<file path="src/rtl/shift_access_arbiter.sv">
// Round-robin arbiter that lets two requesters share one serial shift register.
// It clears the register, feeds the selected bits serially, then returns the parallel result.
module shift_access_arbiter #(
  parameter int WIDTH = 4,
  parameter int LW    = $clog2(WIDTH) + 1
) (
  input  logic             clk,
  input  logic             rstn,
  input  logic             req0_valid,
  output logic             req0_ready,
  input  logic             req0_dir,
  input  logic [LW-1:0]    req0_len,
  input  logic [WIDTH-1:0] req0_data,
  input  logic             req1_valid,
  output logic             req1_ready,
  input  logic             req1_dir,
  input  logic [LW-1:0]    req1_len,
  input  logic [WIDTH-1:0] req1_data,
  output logic             sh_in,
  output logic             sh_sel,
  output logic             sh_rstn,
  input  logic [WIDTH-1:0] sh_q,
  output logic             busy,
  output logic             done_valid,
  output logic             done_id,
  output logic [WIDTH-1:0] done_data
);

  typedef enum logic [1:0] {IDLE, CLR, SHIFT, DONE} state_t;

  state_t           state;
  logic             last_grant;
  logic             dir_r;
  logic             id_r;
  logic [LW-1:0]    len_r;
  logic [LW-1:0]    bitcnt;
  logic [WIDTH-1:0] data_r;

  logic             grant0;
  logic             grant1;
  logic             any_valid;
  logic [LW-1:0]    sh_idx;
  logic [WIDTH-1:0] shifted;

  function automatic logic [LW-1:0] clamp_len(input logic [LW-1:0] len);
    if (len > LW'(WIDTH)) begin
      return LW'(WIDTH);
    end else begin
      return len;
    end
  endfunction

  // Round-robin choice: on a tie the requester not granted last time wins.
  always_comb begin
    any_valid = req0_valid | req1_valid;
    grant0    = req0_valid & (~req1_valid | last_grant);
    grant1    = req1_valid & (~req0_valid | ~last_grant);
  end

  // Control FSM plus latched command fields.
  always_ff @(posedge clk) begin
    if (!rstn) begin
      state      <= IDLE;
      last_grant <= 1'b1;
      dir_r      <= 1'b0;
      id_r       <= 1'b0;
      len_r      <= {LW{1'b0}};
      bitcnt     <= {LW{1'b0}};
      data_r     <= {WIDTH{1'b0}};
    end else begin
      case (state)
        IDLE: begin
          if (any_valid) begin
            id_r       <= grant1;
            last_grant <= grant1;
            dir_r      <= grant1 ? req1_dir : req0_dir;
            len_r      <= clamp_len(grant1 ? req1_len : req0_len);
            data_r     <= grant1 ? req1_data : req0_data;
            bitcnt     <= {LW{1'b0}};
            state      <= CLR;
          end else begin
            state <= IDLE;
          end
        end
        CLR: begin
          state <= (len_r == {LW{1'b0}}) ? DONE : SHIFT;
        end
        SHIFT: begin
          bitcnt <= bitcnt + LW'(1);
          if (bitcnt == len_r - LW'(1)) begin
            state <= DONE;
          end else begin
            state <= SHIFT;
          end
        end
        DONE: begin
          state <= IDLE;
        end
        default: begin
          state <= IDLE;
        end
      endcase
    end
  end

  // Output decode; everything is forced to its reset value while rstn is low.
  always_comb begin
    sh_idx     = dir_r ? bitcnt : (len_r - LW'(1) - bitcnt);
    shifted    = data_r >> sh_idx;
    req0_ready = rstn & (state == IDLE) & grant0;
    req1_ready = rstn & (state == IDLE) & grant1;
    busy       = rstn & (state != IDLE);
    sh_rstn    = ~(rstn & (state == CLR));
    sh_sel     = rstn & (state == SHIFT) & dir_r;
    sh_in      = rstn & (state == SHIFT) & shifted[0];
    done_valid = rstn & (state == DONE);
    if (done_valid) begin
      done_id   = id_r;
      done_data = sh_q;
    end else begin
      done_id   = 1'b0;
      done_data = {WIDTH{1'b0}};
    end
  end

endmodule

</file>
<file path="config.mk">
export PLATFORM = asap7
export DESIGN_NAME = shift_access_arbiter
export DESIGN_NICKNAME = d
export VERILOG_FILES = /design/src/rtl/shift_access_arbiter.sv
export SDC_FILE = /design/constraint.sdc
export NUM_CORES = 1
export LEC_CHECK = 0
export ABC_AREA = 1
export BUFFER_PORTS_ARGS = -buffer_cell BUFx2_ASAP7_75t_R
export CAP_MARGIN = 20
export CORE_ASPECT_RATIO = 0.9
export CORE_MARGIN = 2
export CORE_UTILIZATION = 48
export CORNER = BC
export CTS_CLUSTER_DIAMETER = 40
export DETAILED_ROUTE_END_ITERATION = 10
export PLACE_DENSITY_LB_ADDON = 0.3
export SLEW_MARGIN = 20
export SYNTH_ARGS = -nofsm -noshare
export SYNTH_HDL_FRONTEND = slang
export SYNTH_SLANG_ARGS = --single-unit
</file>
<file path="constraint.sdc">
# times in ps, capacitances in fF
create_clock -name clk -period 500 [get_ports clk]
set_input_delay 100 -clock clk [delete_from_list [all_inputs] [get_ports clk]]
set_output_delay 100 -clock clk [all_outputs]
set_load 10 [all_outputs]
</file>
# Word-level counts from Yosys, hierarchy flattened
# Cells that the tools add are included.
dict set report word_totals {
  ff_bits 15
  in_bits 24
  out_inout_bits 12
  wordCells 54
}
dict set report op_classes {
  add_sub_neg 3
  n_lt_le_gt_ge 1
  n_eq_ne 5
  n_shift 1
  mux 13
  n_bitwise 18
  reduce_logical 6
}
# op count
set ops {}
lappend ops {{$mux W3} 4}
lappend ops {{$and A1 B1 Y1} 11}
lappend ops {{$mux W4} 2}
lappend ops {{$pmux W2 S4} 1}
lappend ops {{$pmux W3 S2} 1}
lappend ops {{$mux W1} 5}
lappend ops {{$eq A2 B2 Y1 const B} 2}
lappend ops {{$not A1 Y1} 4}
lappend ops {{$reduce_and A2 Y1} 2}
lappend ops {{$reduce_bool A2 Y1} 2}
lappend ops {{$shr A4 B3 Y1} 1}
lappend ops {{$add A3 B1 Y3 const B} 1}
lappend ops {{$eq A3 B3 Y1} 1}
lappend ops {{$gt A3 B3 Y1 const B} 1}
lappend ops {{$logic_not A3 Y1} 1}
lappend ops {{$or A1 B1 Y1} 3}
lappend ops {{$sub A3 B1 Y3 const B} 1}
lappend ops {{$sub A3 B3 Y3} 1}
lappend ops {{$eq A2 B1 Y1 const B} 1}
lappend ops {{$logic_not A2 Y1} 1}
lappend ops {{$ne A2 B2 Y1 const B} 1}

# Depth between registers and ports, before layout
dict set report logic_depth {
  word_depth 6
  depth_mapped 10
}

# Least setup slack after synthesis
# OpenSTA, ideal clock, no wires.
dict set report synth_path {
  path_type {register to output}
  from {register bitcnt[0]}
  to {output sh_in}
  arrival_ps 200.9
  required_ps 400.0
  slack_ps 199.1
  path_stages_with_launch 10
  path_buffers 0
  path_cell_list {DFFHQNx1 INVx2 NAND2x1 FAx1 AND2x2 AO21x1 OAI21x1 NOR2x1 NOR2x1 NOR2x2}
}
dict set report synth_via {
  elab_chain_cells 4
}
# item line_no
set synth_lines {}
lappend synth_lines {{from (decl)} 36} ;# logic [LW-1:0] bitcnt;
lappend synth_lines {{from (signal assigned)} 68} ;# bitcnt <= {LW{1'b0}};
lappend synth_lines {{from (signal assigned)} 79} ;# bitcnt <= {LW{1'b0}};
lappend synth_lines {{from (signal assigned)} 89} ;# bitcnt <= bitcnt + LW'(1);
lappend synth_lines {{$sub A3 B3 Y3} 108} ;# sh_idx = dir_r ? bitcnt : (len_r - LW'(1) - bitcnt);
lappend synth_lines {{$mux W3 (*)} 108}
lappend synth_lines {{$shr A4 B3 Y1 (*)} 109} ;# shifted = data_r >> sh_idx;
lappend synth_lines {{$and A1 B1 Y1 (*)} 115} ;# sh_in = rstn & (state == SHIFT) & shifted[0];
lappend synth_lines {{to (decl)} 19} ;# output logic sh_in,
# Mark *: on every way between the ends. The rest lies on a longest branch, timed or not.

# Final worst setup path
dict set report layout_path {
  from {register len_r[0]}
  to {output sh_in}
}
dict set report layout_via {
  elab_chain_cells 5
}
# item line_no
set layout_lines {}
lappend layout_lines {{from (decl)} 35} ;# logic [LW-1:0] len_r;
lappend layout_lines {{from (signal assigned)} 67} ;# len_r <= {LW{1'b0}};
lappend layout_lines {{from (signal assigned)} 77} ;# len_r <= clamp_len(grant1 ? req1_len : req0_len);
lappend layout_lines {{$sub A3 B1 Y3} 108}
lappend layout_lines {{$sub A3 B3 Y3} 108}
lappend layout_lines {{$mux W3} 108}
lappend layout_lines {{$shr A4 B3 Y1} 109}
lappend layout_lines {{$and A1 B1 Y1} 115}
# No other way between the ends.

==> impl_metrics.tcl <==
set metrics [dict create \
    finish.net_count 206 \
    placed_cell_area_um2 19.97 \
    syn_inst 149 \
    power_frac_comb_pct 43.9 \
    grt_util_all_layers_pct 4.208 \
    finalSetupTns_ps 0 \
    fin_hold_ws_ps 47.11 \
    slowest_delay_ps 59 \
    worstMarginPinSlew_ps 86.39 \
    num_antenna_cells 0 \
    row_count 20 \
    hp-class "reg -> reg" \
    dp_hpwl_um 282.4 \
    synth_nets 174 \
    grt_pass1_vias 1243 \
    grt_max_degree 18 \
    ir_drop_mv 1.842 \
    ys_types 31 \
    p_switching_mw 0.06152 \
    pin_count 36 \
    clk-insertion-delay-late_ps 32 \
    syn_area_per_cell_um2 0.1165 \
    vias_per_cell 5.532 \
    fp.dieH_um 9.706 \
    drc_errors 0 \
    min_period_ps 361.2 \
    crit_arrival_ps 261 \
    sw_frac_of_total_pct 40.59 \
    crit_family "flip-flops" \
    vias 1217 \
    max_cap_viol_count 0 \
    setup_viol 0 \
    fill_cells 214 \
    area_growth_pct 16.71 \
    cts_buffers 3 \
    drive_above_1_share_pct 38.33 \
    dr.first_iter.drc_count 20 \
    cts_resized 0 \
    grt_overflow_total 0 \
    routed_wl_um 328 \
    fin_util_pct 59.91 \
    clockPowerShare_pct 16.7 \
    die_w_um 10.34 \
    yosysWarnings 1 \
    cts_tree "done" \
    fmax_mhz 2768 \
    finalCritPeriodShare_pct 72.25 \
    ant_nets 0 \
    numClockSinks 15 \
    fin_area_um2 20.27 \
    rsz0062_at_grt "no" \
    p_leak_nw 12.17 \
    seq_area_frac_synth_pct 25.19 \
    crit_type "reg -> out" \
    port-buffer-count 35 \
    cp.buffers_inverters 1 \
    internal_power_mw 0.09002 \
    end_kind "output port" \
    path_clk_slew_ps 19 \
    power_density_nw_per_um2 7478 \
    dieArea_um2 100.4 \
    drtPass1Iterations 2 \
    required_ps 400 \
    worstPathMaxFanout 6 \
    grt_pass1_wl_um 563 \
    core_area_um2 33.83 \
    slowest_stage "DFFHQNx1" \
    crit_chain "XNOR2x2 > FAx1 > AND2x2 > AO21x1 > OAI21x1 > NOR2x1 > NOR2x1 > NOR2x2 > BUFx2" \
    relSlewSlack_pct 73.00 \
    skew_ps 2.254 \
    seqPwrFrac_pct 39.3 \
    cts-root-buf "BUFx2" \
    slew_viol_final 0 \
    worstSetupStartpointType "flop" \
    wire_per_inst_um 1.491 \
    post-cts-setup-buffers 0 \
    synth-seq-cells 15 \
    h-tree-depth 1 \
    ctsHoldBuffers 0 \
    clock_path_buffers 2 \
    final-hold-violation-count 0 \
    start_util_pct 51.34 \
    synth_area_um2 17.37 \
    path_common_cell "NOR2x1" \
    status "completed" \
    gp_congestion 0.4885 \
]
-- kinds of logic after synthesis --
logic type	share of synthesized area, %
adder cells (fa/ha/maj)	1.175
AO/OA/AOI/OAI	22.92
flip-flops	25.19
AND/OR/NAND/NOR	33.59
buffers and inverters	12.34
XOR/XNOR	4.786
-- registers in the layout (all words and copies together) (netlist names) --
name and cells:
len_r 3, dir_r 1, id_r 1, bitcnt 3, last_grant 1, state 2
data_r 4
-- cell type report --
class,instances,area [um^2],area share (%)
flip-flops and latches,15,4.374,21.58
repair buffers,35,2.552,12.59
multi-input cells,104,10.85,53.53
clock buffers,4,0.2916,1.439
inverters,22,1.035,5.108
well taps,40,1.166,5.755
-- power by group through the flow --
stage / registers [mW] / clock network, mW / logic [mW]
detailed placement: 0.0613 / 0 / 0.0669
floorplan: 0.0592 / 0 / 0.0663
CTS: 0.0596 / 0.0253 / 0.0671
finish: 0.0596 / 0.0253 / 0.0666
global route: 0.0600 / 0.0269 / 0.0699
global placement: 0.0612 / 0 / 0.0664
-- metal layers --
metal | vias up | wire (um) | part of all wire [%] | GRT usage (%)
M7 | - | 0 | 0 | 0
M6 | 0 | 0 | 0 | 0
M5 | 0 | 29 | 8.8 | 3.119
M4 | 25 | 26 | 7.9 | 1.614
M3 | 53 | 146 | 45 | 7.381
M2 | 616 | 125 | 38 | 8.706
M1 | 523 | - | - | -
-- stage by stage --
step	worst slack [ps]	power, mW	instances
6_report	138.8	0.1516	220
5_1_grt	127.4	0.1568	220
4_1_cts	138.1	0.1519	220
3_5_place_dp	175.1	0.1283	216
3_3_place_gp	178.4	0.1275	216
2_1_floorplan	199.1	0.1256	149
-- synth_stat cells (all sizes together) --
cell type	n	share of area, %
AND4	2	1.3
OR2	1	0.50
XOR2	3	2.9
BUF	8	6.4
NAND3	1	0.92
AND5	1	0.67
NOR2	12	6.7
AND2	8	4.0
INV	22	6.0
NAND2	32	17
FA	1	1.2
AND3	4	2.0
AOI21	15	10
DFFHQN	15	25
OA211	1	0.67
AOI211	1	1.0
AO21	12	6.2
XNOR2	2	1.9
OA21	5	2.9
OAI21	3	2.0
-- path summary, 6_finish.rpt --
path / depth (start not counted) / slack (ps) / from / end
min: 1 / 47 / len_r[2] / len_r[2]
max: 9 / 139 / len_r[0] / sh_in
min reg2reg: 1 / 47 / len_r[2] / len_r[2]
max reg2reg: 5 / 327 / state[0] / len_r[1]
-- cells in the final DEF (no fill, tap or decap), drive strengths merged --
cell type  count
BUF           39
NAND2         32
INV           22
AOI21         15
DFFHQN        15
NOR2          12
AO21          12
AND2           8
OA21           5
AND3           4
OAI21          3
XOR2           3
AND4           2
XNOR2          2
AND5           1
OA211          1
NAND3          1
OR2            1
AOI211         1
FA             1
(Power assumes the default switching activity.)
